`config.mk`:
```
export PLATFORM = ihp-sg13g2
export DESIGN_NAME = psum_collector_flat
export DESIGN_NICKNAME = d
export VERILOG_FILES = /design/src/rtl/psum_collector_if.sv /design/src/rtl/psum_collector.sv /design/src/flat_wrapper.sv
export SDC_FILE = /design/constraint.sdc
export NUM_CORES = 1
export LEC_CHECK = 0
export BUFFER_PORTS_ARGS = -buffer_cell sg13g2_buf_4
export CAP_MARGIN = 10
export CORE_ASPECT_RATIO = 0.8
export CORE_MARGIN = 24
export CORE_UTILIZATION = 45
export DETAILED_ROUTE_END_ITERATION = 12
export PLACE_DENSITY = 0.77
export REMOVE_ABC_BUFFERS = 1
export SYNTH_ARGS = -nofsm -noshare
export SYNTH_HDL_FRONTEND = slang
export SYNTH_SLANG_ARGS = --single-unit
```
`constraint.sdc`:
```
create_clock -name clk -period 1.4 [get_ports clk]
set_clock_uncertainty 0.05 [all_clocks]
set_input_delay 0.07 -clock clk [delete_from_list [all_inputs] [get_ports clk]]
set_output_delay 0.07 -clock clk [all_outputs]
set_load 0.01 [all_outputs]
```
`src/rtl/psum_collector_if.sv`:
```
// ----------------------------------------------------------------------------
// psum_collector_if
//   Bundles the two handshakes of the psum collector:
//     - psum packet input from the last PE of a column (valid/ack)
//     - ofmap global-buffer write port (valid/ready)
//   Signals
//     psum_valid_in  PE -> collector  packet valid
//     psum_data_in   PE -> collector  signed psum value
//     psum_filt_in   PE -> collector  filter index of the packet
//     psum_ack_out   collector -> PE  packet taken this cycle
//     wr_valid       collector -> buf write request
//     wr_addr        collector -> buf write address {filter, out_idx}
//     wr_data        collector -> buf write data
//     wr_ready       buf -> collector write accepted
//   Modports
//     slave   the collector side
//     master  the environment side (PE column + ofmap buffer)
// ----------------------------------------------------------------------------
interface psum_collector_if #(
    parameter int PSUM_W = 12,
    parameter int ADDR_W = 8,
    parameter int FILT_W = 2
);
    logic              psum_valid_in;
    logic [PSUM_W-1:0] psum_data_in;
    logic [FILT_W-1:0] psum_filt_in;
    logic              psum_ack_out;
    logic              wr_valid;
    logic [ADDR_W-1:0] wr_addr;
    logic [PSUM_W-1:0] wr_data;
    logic              wr_ready;

    modport slave (
        input  psum_valid_in, psum_data_in, psum_filt_in, wr_ready,
        output psum_ack_out, wr_valid, wr_addr, wr_data
    );

    modport master (
        output psum_valid_in, psum_data_in, psum_filt_in, wr_ready,
        input  psum_ack_out, wr_valid, wr_addr, wr_data
    );
endinterface

```
`src/rtl/psum_collector.sv`:
```
// ----------------------------------------------------------------------------
// psum_collector
//   Sink stage at the output end of a PE column. Takes final psum packets,
//   optionally clamps negatives to zero (ReLU), tags each with its ofmap
//   address {filter, per-filter output index}, buffers it in a small FIFO and
//   writes it to the ofmap global buffer. Pulses done once all filters of the
//   tile have delivered ofmap_last+1 outputs and the FIFO has drained.
//   Ports
//     clk, rst      clock, synchronous active-high reset
//     start         1-cycle pulse arming a new tile (ignored unless idle)
//     ofmap_last    outputs per filter minus 1, sampled on start
//     relu_en       clamp negative psums to 0, sampled on start
//     bus           psum input and ofmap write handshakes (slave side)
//     busy          collector is not idle
//     done          1-cycle pulse: tile fully written
//     error         sticky: a packet arrived for an already finished filter
// ----------------------------------------------------------------------------
module psum_collector #(
    parameter int PSUM_W     = 12,
    parameter int NUM_FILT   = 4,
    parameter int FIFO_DEPTH = 4,
    parameter int ADDR_W     = 8
) (
    input  logic                  clk,
    input  logic                  rst,
    input  logic                  start,
    input  logic [ADDR_W-$clog2(NUM_FILT)-1:0] ofmap_last,
    input  logic                  relu_en,
    psum_collector_if.slave       bus,
    output logic                  busy,
    output logic                  done,
    output logic                  error
);
    localparam int FILT_W = $clog2(NUM_FILT);
    localparam int CNT_W  = ADDR_W - FILT_W;
    localparam int PTR_W  = $clog2(FIFO_DEPTH);
    localparam logic [PTR_W:0] FIFO_FULL = (PTR_W+1)'(FIFO_DEPTH);

    typedef enum logic [1:0] {
        IDLE    = 2'd0,
        COLLECT = 2'd1,
        DRAIN   = 2'd2,
        DONE    = 2'd3
    } state_t;

    function automatic logic signed [PSUM_W-1:0] relu(
        input logic signed [PSUM_W-1:0] x,
        input logic                     en
    );
        return (en && x[PSUM_W-1]) ? '0 : x;
    endfunction

    // ------------------------------------------------------------------
    // State and control registers
    // ------------------------------------------------------------------
    state_t              state_q;
    logic                busy_q;
    logic                done_q;
    logic                error_q,     error_d;
    logic [CNT_W-1:0]    last_q;
    logic                relu_q;
    logic [CNT_W-1:0]    cnt_q [NUM_FILT];
    logic [CNT_W-1:0]    cnt_d [NUM_FILT];
    logic [NUM_FILT-1:0] filt_done_q, filt_done_d;

    // FIFO bookkeeping and storage
    logic [PTR_W-1:0]    wptr_q, wptr_d;
    logic [PTR_W-1:0]    rptr_q, rptr_d;
    logic [PTR_W:0]      fifo_cnt_q, fifo_cnt_d;
    logic [ADDR_W-1:0]        addr_mem [FIFO_DEPTH];
    logic signed [PSUM_W-1:0] data_mem [FIFO_DEPTH];

    logic              ack;
    logic              push;
    logic              drop;
    logic              pop;
    logic [FILT_W-1:0] filt;

    assign filt = bus.psum_filt_in;

    // Ack must not look at wr_ready: a full FIFO refuses even if the head
    // is leaving this cycle, keeping the PE-side path short.
    assign ack  = bus.psum_valid_in && (state_q == COLLECT) && (fifo_cnt_q < FIFO_FULL);
    assign drop = ack &&  filt_done_q[filt];
    assign push = ack && !filt_done_q[filt];
    assign pop  = bus.wr_valid && bus.wr_ready;

    assign bus.psum_ack_out = ack;
    assign bus.wr_valid     = (fifo_cnt_q != '0);
    assign bus.wr_addr      = addr_mem[rptr_q];
    assign bus.wr_data      = data_mem[rptr_q];

    assign busy  = busy_q;
    assign done  = done_q;
    assign error = error_q;

    // ------------------------------------------------------------------
    // Per-filter output counters, finish flags and overflow flag
    // ------------------------------------------------------------------
    always_comb begin
        cnt_d       = cnt_q;
        filt_done_d = filt_done_q;
        error_d     = error_q;
        if (state_q == IDLE && start) begin
            for (int i = 0; i < NUM_FILT; i++) begin
                cnt_d[i] = '0;
            end
            filt_done_d = '0;
            error_d     = 1'b0;
        end else if (drop) begin
            error_d = 1'b1;
        end else if (push) begin
            // The counter parks on ofmap_last so the address never wraps.
            if (cnt_q[filt] == last_q) begin
                filt_done_d[filt] = 1'b1;
            end else begin
                cnt_d[filt] = cnt_q[filt] + 1'b1;
            end
        end
    end

    // ------------------------------------------------------------------
    // Tile FSM with registered busy/done
    // ------------------------------------------------------------------
    always_ff @(posedge clk) begin
        if (rst) begin
            state_q     <= IDLE;
            busy_q      <= 1'b0;
            done_q      <= 1'b0;
            error_q     <= 1'b0;
            last_q      <= '0;
            relu_q      <= 1'b0;
            filt_done_q <= '0;
            for (int i = 0; i < NUM_FILT; i++) begin
                cnt_q[i] <= '0;
            end
        end else begin
            cnt_q       <= cnt_d;
            filt_done_q <= filt_done_d;
            error_q     <= error_d;
            case (state_q)
                IDLE: begin
                    if (start) begin
                        state_q <= COLLECT;
                        busy_q  <= 1'b1;
                        last_q  <= ofmap_last;
                        relu_q  <= relu_en;
                    end
                end
                COLLECT: begin
                    if (&filt_done_q) begin
                        state_q <= DRAIN;
                    end
                end
                DRAIN: begin
                    if (fifo_cnt_q == '0) begin
                        state_q <= DONE;
                        done_q  <= 1'b1;
                    end
                end
                DONE: begin
                    state_q <= IDLE;
                    done_q  <= 1'b0;
                    busy_q  <= 1'b0;
                end
                default: begin
                    state_q <= IDLE;
                    done_q  <= 1'b0;
                    busy_q  <= 1'b0;
                end
            endcase
        end
    end

    // ------------------------------------------------------------------
    // Output FIFO pointers
    // ------------------------------------------------------------------
    always_comb begin
        wptr_d     = wptr_q;
        rptr_d     = rptr_q;
        fifo_cnt_d = fifo_cnt_q;
        if (push) begin
            wptr_d = wptr_q + 1'b1;
        end
        if (pop) begin
            rptr_d = rptr_q + 1'b1;
        end
        case ({push, pop})
            2'b10:   fifo_cnt_d = fifo_cnt_q + 1'b1;
            2'b01:   fifo_cnt_d = fifo_cnt_q - 1'b1;
            default: fifo_cnt_d = fifo_cnt_q;
        endcase
    end

    always_ff @(posedge clk) begin
        if (rst) begin
            wptr_q     <= '0;
            rptr_q     <= '0;
            fifo_cnt_q <= '0;
        end else begin
            wptr_q     <= wptr_d;
            rptr_q     <= rptr_d;
            fifo_cnt_q <= fifo_cnt_d;
        end
    end

    // ------------------------------------------------------------------
    // FIFO storage: data path only, no reset
    // ------------------------------------------------------------------
    always_ff @(posedge clk) begin
        if (push) begin
            addr_mem[wptr_q] <= {filt, cnt_q[filt]};
            data_mem[wptr_q] <= relu($signed(bus.psum_data_in), relu_q);
        end
    end

endmodule

```
`src/flat_wrapper.sv`:
```
// flat-port wrapper written by rule: the top's interface ports become plain ports
module psum_collector_flat 
#(
    parameter int PSUM_W     = 12,
    parameter int NUM_FILT   = 4,
    parameter int FIFO_DEPTH = 4,
    parameter int ADDR_W     = 8
)
  (clk, rst, start, ofmap_last, relu_en, busy, done, error, bus_psum_valid_in, bus_psum_data_in, bus_psum_filt_in, bus_wr_ready, bus_psum_ack_out, bus_wr_valid, bus_wr_addr, bus_wr_data);
  psum_collector_if #(.PSUM_W(PSUM_W), .ADDR_W(ADDR_W), .FILT_W(2)) bus_i ();
  input  logic clk;
  input  logic rst;
  input  logic start;
  input  logic [ADDR_W-$clog2(NUM_FILT)-1:0] ofmap_last;
  input  logic relu_en;
  output logic busy;
  output logic done;
  output logic error;
  input wire logic [$bits(bus_i.psum_valid_in)-1:0] bus_psum_valid_in;
  input wire logic [$bits(bus_i.psum_data_in)-1:0] bus_psum_data_in;
  input wire logic [$bits(bus_i.psum_filt_in)-1:0] bus_psum_filt_in;
  input wire logic [$bits(bus_i.wr_ready)-1:0] bus_wr_ready;
  output wire logic [$bits(bus_i.psum_ack_out)-1:0] bus_psum_ack_out;
  output wire logic [$bits(bus_i.wr_valid)-1:0] bus_wr_valid;
  output wire logic [$bits(bus_i.wr_addr)-1:0] bus_wr_addr;
  output wire logic [$bits(bus_i.wr_data)-1:0] bus_wr_data;
  assign bus_i.psum_valid_in = bus_psum_valid_in;
  assign bus_i.psum_data_in = bus_psum_data_in;
  assign bus_i.psum_filt_in = bus_psum_filt_in;
  assign bus_i.wr_ready = bus_wr_ready;
  assign bus_psum_ack_out = bus_i.psum_ack_out;
  assign bus_wr_valid = bus_i.wr_valid;
  assign bus_wr_addr = bus_i.wr_addr;
  assign bus_wr_data = bus_i.wr_data;
  psum_collector #(.PSUM_W(PSUM_W), .NUM_FILT(NUM_FILT), .FIFO_DEPTH(FIFO_DEPTH), .ADDR_W(ADDR_W)) u_core (.clk(clk), .rst(rst), .start(start), .ofmap_last(ofmap_last), .relu_en(relu_en), .bus(bus_i), .busy(busy), .done(done), .error(error));
endmodule
```
==> flow_metrics.py, run 1 <==
metrics = {
    "status": {
        "status": "finished with violations",
        "violations": "max-fanout violations, negative setup slack",
    },
    "clock_tree": {
        "numCtsBuffers": 49,
        "clkLatencyLatePin_ps": 360,
        "cts_max_path_buffers": 3,
        "cts_root_buf": "buf_8",
        "cts_max_level": 5,
        "clock-sinks": 129,
        "cts_tree": "done",
        "cts.clk_slew.worst_paths_ps": 30,
    },
    "finish": {
        "antennaDiodeCount": 0,
        "drive_above_1_share": 0.213,
        "area_delta_synth_final_pct": 36.7,
        "final_cell_mix": "tiehi (129), dfrbpq_1 (118), mux2_1 (92), buf_4 (57), buf_8 (50)",
        "final_common_cell": "tiehi",
        "num-nets-final": 816,
    },
    "synthesis": {
        "ys_types": 33,
        "syn-cell-area_um2": 11400,
        "syn_avg_cell_area_um2": 23.9,
        "synth_seq_cells": 129,
        "seq_area_frac_synth": 0.553,
        "synth_comb_area_leader": "multiplexers",
        "synthSimpleGateAreaFrac": 0.0929,
        "postSynthCellCount": 479,
        "synth-compound-area-share": 0.0390,
        "synth_mux_area_frac": 0.236,
        "ys.warnings.count": 1,
        "synth_xor_area_frac": 0.0191,
    },
    "timing": {
        "rsz0062_at_grt": "true",
        "period_minus_slack_ps": 1400,
        "layout_setup_ws_ps": -0.336,
        "fin_crit_sh": 1.00,
        "setup_tns_ps": -0.336,
        "drv_fanout": 1,
        "final-max-slew-violation-count": 0,
        "hold_viol_final": 0,
        "maxSlewHeadroom": 0.906,
        "finalSetupViolations": 1,
        "fmax_mhz": 714,
        "worstMarginPinSlew_ps": 237,
    },
    "routing": {
        "postRouteAntennaNets": 0,
        "drt_pass1_iterations": 4,
        "wl_metal3_um": 9280,
        "drc": 0,
        "first_iter_violations": 174,
        "wl_per_cell_um": 26.4,
        "wl_metal2_um": 11200,
        "wl_metal4_um": 333,
        "vias": 4365,
        "wl_um": 20800,
        "viasPerCell": 5.53,
    },
    "die": {
        "placementRows": 37,
        "die_y_um": 191,
        "die-area_um2": 43100,
        "coreArea_um2": 24900,
        "initial_core_util": 0.459,
        "io_pins": 51,
        "tap_cells": 0,
        "die_x_um": 226,
    },
    "global_routing": {
        "antenna_found_initial": 0,
        "overflow": 0,
        "grt.total_usage": 0.0648,
        "grt_max_degree": 17,
        "grt_pass1_wl_um": 32300,
        "grt_pass1_vias": 4736,
    },
    "worst_hold_path": {
        "min_from": "bus_psum_filt_in[0]",
        "min_path_type": "input port to register",
    },
    "worst_setup_path": {
        "crit_required_ps": 1590,
        "start_kind": "register",
        "endpoint_kind": "register",
        "path_class": "register to register",
        "cp.arrival_ps": 1590,
        "critPathLaunch": "u_core.filt_done_q[3]",
        "cp_max_fo": 6,
        "r2r-start": "u_core.filt_done_q[3]",
    },
    "run": {
        "maxCapViolCount": 0,
    },
    "placed_design": {
        "numPortBuffers": 50,
        "dp_hpwl_um": 15100,
        "place.gp.congestion": 0.503,
        "dp_slack_ps": -109,
    },
    "pwr": {
        "p_per_area_nw_per_um2": 717,
        "p_leak_nw": 722,
        "ir_drop_mv": 9.83,
    },
}
==> logic make-up (layout without fill, tap and decap cells) <==
group,Yosys count,after routing
xor+xnor,15,15
simple gates,116,116
compound gates,41,41
mux,119,119
other cells,1,129
buf+inv,58,240
flops,129,129
==> cells in the mapped netlist <==
cell | count | area share
dfrbpq_1 | 129 | 0.55
mux2_1 | 92 | 0.15
and2_1 | 31 | 0.025
mux4_1 | 27 | 0.090
nor2_1 | 21 | 0.013
inv_1 | 16 | 0.0076
nand2_1 | 14 | 0.0089
nand4_1 | 14 | 0.013
nand3_1 | 12 | 0.0095
a21oi_1 | 11 | 0.0087
buf_2 | 11 | 0.0087
o21ai_1 | 11 | 0.0087
xor2_1 | 11 | 0.014
buf_1 | 10 | 0.0064
buf_4 | 9 | 0.011
a22oi_1 | 7 | 0.0066
buf_8 | 7 | 0.014
nand3b_1 | 7 | 0.0078
a221oi_1 | 6 | 0.0076
nand2b_1 | 6 | 0.0048
nor3_1 | 5 | 0.0040
a21oi_2 | 4 | 0.0051
xnor2_1 | 4 | 0.0051
a21o_1 | 2 | 0.0022
buf_16 | 2 | 0.0079
inv_2 | 2 | 0.0013
nor2b_1 | 2 | 0.0016
dlygate4sd2_1 | 1 | 0.0013
nor4_1 | 1 | 0.00095
nor4_2 | 1 | 0.0019
or2_1 | 1 | 0.00079
or4_2 | 1 | 0.0014
tiehi | 1 | 0.00064
==> worst max-delay path, cell delays in order (launching register included) <==
cell	delay (ps)
dfrbpq_2	190
mux4_1	220
nor4_2	120
buf_2	140
nand3_1	140
a21oi_2	200
mux2_1	220
==> metal layers <==
layer | share of wire | vias to the layer above | global-route usage
Metal1 | - | 2344 | -
Metal2 | 0.54 | 1964 | 0.157
Metal3 | 0.45 | 57 | 0.107
Metal4 | 0.016 | 0 | 0.000614
Metal5 | 0 | - | 0
==> power by group <==
part	switching, W	internal (W)	total [W]
Combinational	0.000347	0.000576	0.000924
Sequential	0.000119	0.00541	0.00553
Clock	0.00137	0.00338	0.00475
Total	0.00184	0.00937	0.0112
==> flip-flops by register name, summed over array words and instances (netlist names), 3 cells and up, named ones only <==
| register | count |
|---|---|
| u_core.addr_mem | 32 |
| u_core.cnt_q | 24 |
| u_core.data_mem | 48 |
| u_core.fifo_cnt_q | 3 |
| u_core.filt_done_q | 4 |
| u_core.last_q | 6 |
==> final cells by class <==
cell class              count  area, um2
clock buffers              49       1500
clock inverters             1       5.44
fillers                  1146       9290
inverters                  18        102
multi-input cells         291       4440
flip-flops and latches    129       6340
tie cells                 129        936
repair buffers            172       2290
==> timing repair <==
| item | in CTS | in global routing |
|---|---|---|
| gates resized for setup | 5 | 24 |
| setup endpoints to repair | 51 | 85 |
| hold buffers | 26 | 0 |
| gates cloned | 0 | 0 |
| setup buffers | 4 | 22 |
| hold endpoints to repair | 71 | 0 |
| pin swaps | 0 | 5 |
==> path summary, 6_finish.rpt <==
check	to	slack, ps	depth (start not counted)
setup reg to reg	u_core.cnt_q[13]	-0.3	6
setup / recovery	u_core.cnt_q[13]	-0.3	6
hold / removal	u_core.addr_mem[1][6]	140	4
hold reg to reg	u_core.error	230	2
==> through the flow <==
step / hold slack, ps / util / total power (W) / cell area [um2] / instances
5_1_grt: 152 / 0.627 / 0.0115 / 15600 / 789
3_3_place_gp: 181 / 0.535 / 0.00638 / 13300 / 689
2_1_floorplan: 72.7 / - / 0.00602 / 11800 / 567
4_1_cts: 124 / 0.615 / 0.0112 / 15300 / 769
6_report: 140 / 0.627 / 0.0112 / 15600 / 789
3_5_place_dp: 186 / 0.535 / 0.00642 / 13300 / 689
Note: power is estimated with default switching activity, not from simulation.
==> inputs of run 2 (changes only) <==
Settings changed: ABC_AREA set to 1, CAP_MARGIN 10 to 20, PLACE_DENSITY 0.77 to 0.74.
Clock period 1.4 ns to 1.38 ns, I/O delays scaled along.
==> flow_metrics.py, run 2 <==
metrics = {
    "timing": {
        "worstMarginPinSlew_ps": 382,
        "rsz0062_at_grt": "true",
        "finalSetupViolations": 0,
        "layout_setup_ws_ps": 65.0,
        "fmax_mhz": 760,
        "final-max-slew-violation-count": 0,
        "maxSlewHeadroom": 0.847,
        "fin_crit_sh": 0.953,
        "hold_viol_final": 0,
        "period_minus_slack_ps": 1310,
        "drv_fanout": 1,
    },
    "die": {
        "tap_cells": 0,
        "io_pins": 51,
        "placementRows": 38,
        "die-area_um2": 45000,
        "coreArea_um2": 26300,
        "die_y_um": 195,
        "initial_core_util": 0.460,
        "die_x_um": 231,
    },
    "synthesis": {
        "synth.most_common_cell": "dfrbpq_1",
        "synth_area_leaders": "dfrbpq_1 (52%), nand2_1 (7.3%), mux2_1 (7.2%)",
        "synth_top_flop_cell": "dfrbpq_1",
        "synth_top_area_share": 0.522,
        "syn-cell-area_um2": 12100,
        "ys_types": 29,
        "synth_top_area_cell": "dfrbpq_1",
        "synth_seq_cells": 129,
        "syn_avg_cell_area_um2": 16.7,
        "postSynthCellCount": 724,
        "synth_commonest_cells": "dfrbpq_1 (129), nand2_1 (122), nor2_1 (94), a21oi_1 (83), mux2_1 (48)",
        "ys.warnings.count": 1,
        "seq_area_frac_synth": 0.522,
    },
    "status": {
        "status": "finished with violations",
        "violations": "max-fanout violations",
    },
    "run": {
        "maxCapViolCount": 0,
    },
    "placed_design": {
        "place.gp.congestion": 0.502,
        "dp_hpwl_um": 17400,
        "numPortBuffers": 50,
        "dp_slack_ps": -157,
        "placed_cell_area_um2": 14100,
    },
    "pwr": {
        "swShare": 0.206,
        "p_seq_frac": 0.468,
        "p_leak_nw": 752,
        "p_per_area_nw_per_um2": 819,
        "p_clk_frac": 0.356,
        "total_power_w": 0.0135,
        "ir_drop_mv": 13.2,
        "p_int_w": 0.0107,
        "p_comb_frac": 0.177,
        "switchingPower_w": 0.00277,
    },
    "global_routing": {
        "overflow": 0,
        "grt_max_degree": 17,
        "grt.total_usage": 0.0695,
        "grt_pass1_wl_um": 37200,
        "grt_pass1_vias": 5783,
        "antenna_found_initial": 0,
    },
    "finish": {
        "regMostFlops": "u_core.data_mem",
        "largest_reg_flops": 48,
        "final_cell_mix": "tiehi (129), dfrbpq_1 (121), nand2_1 (113), a21oi_1 (82), nor2_1 (82)",
        "num-nets-final": 1071,
        "final_area_um2": 16400,
        "area_delta_synth_final_pct": 36.0,
        "antennaDiodeCount": 0,
        "drive_above_1_share": 0.218,
        "final_common_cell": "tiehi",
        "top_regs": "u_core.data_mem (48), u_core.addr_mem (32), u_core.cnt_q (24)",
    },
    "worst_setup_path": {
        "cp_max_fo": 8,
        "endpoint_kind": "register",
        "critical_path.max_stage_delay_ps": 190,
        "cp_slowest_cell": "dfrbpq_2",
        "crit_chain": "inv_4 -> nand3_1 -> nor2_2 -> nand2_2 -> nor2_2 -> inv_2 -> nor2_2 -> buf_4 -> mux2_1",
        "crit_required_ps": 1570,
        "path_class": "register to register",
        "start_kind": "register",
        "cpMostUsedCell": "nor2_2",
        "cp.arrival_ps": 1510,
    },
    "routing": {
        "drc": 0,
        "drt_pass1_iterations": 5,
        "wl_um": 23700,
        "wl_per_cell_um": 22.7,
        "viasPerCell": 5.44,
        "vias": 5675,
        "postRouteAntennaNets": 0,
        "first_iter_violations": 294,
    },
    "clock_tree": {
        "cts_max_level": 5,
        "cts.clk_slew.worst_paths_ps": 20,
        "cts_root_buf": "buf_8",
        "clkLatencyLatePin_ps": 360,
        "cts_tree": "done",
        "numCtsBuffers": 49,
        "clock-sinks": 129,
        "cts_max_path_buffers": 3,
    },
    "worst_hold_path": {
        "min_path_type": "input port to register",
    },
}
## run 2: timing repair
item | 4_1_cts | 5_1_grt
setup buffers | 2 | 20
pin swaps | 1 | 41
gates resized for setup | 12 | 70
hold buffers | 23 | 0
setup endpoints to repair | 31 | 125
hold endpoints to repair | 66 | 0
gates cloned | 0 | 0
## run 2: critical path, delay by kind of cell (launching register included)
family                 cells  cell delay, ps
multiplexers               1             180
buffers and inverters      3             240
AND/OR/NAND/NOR            5             530
flip-flops                 1             190
## run 2: logic make-up after synthesis
kind of cell | count (synthesis) | share of synthesized area
simple gates | 336 | 0.227
xor+xnor | 6 | 0.00720
flops | 129 | 0.522
other cells | 1 | 0.000600
compound gates | 119 | 0.0934
buf+inv | 85 | 0.0770
mux | 48 | 0.0720
## run 2: worst paths after layout
path / from / endpoint / slack (ps) / cells past startpoint
max reg2reg: u_core.state_q[1] / u_core.data_mem[3][0] / 70 / 9
min reg2reg: u_core.busy / u_core.busy / 250 / 2
min: bus_wr_ready / u_core.fifo_cnt_q[0] / 60 / 6
max: u_core.state_q[1] / u_core.data_mem[3][0] / 70 / 9
## run 2: layer usage
metal / wire, um / part of all wire / GRT usage / vias up
Metal2: 12600 / 0.53 / 0.174 / 2527
Metal4: 711 / 0.030 / 0 / 3
Metal5: 42 / 0.0018 / 0 / -
Metal1: - / - / - / 3021
Metal3: 10300 / 0.44 / 0.111 / 124
## run 2: area by class of cell
cell class              instances  area (um2)
tie cells                     129         936
multi-input cells             509        4950
fillers                      1283        9820
flip-flops and latches        129        6330
clock buffers                  49        1500
repair buffers                185        2410
inverters                      42         308
clock inverters                 1        5.44
## run 2: power groups by stage
stage	Combinational, W	Clock (W)	Sequential [W]
finish	0.00238	0.00479	0.00630
global route	0.00263	0.00504	0.00636
global placement	0.00213	0	0.00631
floorplan	0.00108	0	0.00626
detailed placement	0.00217	0	0.00632
CTS	0.00226	0.00485	0.00629
## run 2: stage by stage
stage | cells | TNS [ps] | hold slack, ps | utilization
global placement | 950 | -951 | 178 | 0.535
CTS | 1025 | 0 | 28.7 | 0.608
floorplan | 809 | -39370 | 71.7 | -
detailed placement | 950 | -4030 | 179 | 0.535
global route | 1044 | -520 | 79.7 | 0.626
finish | 1044 | 0 | 62.0 | 0.626
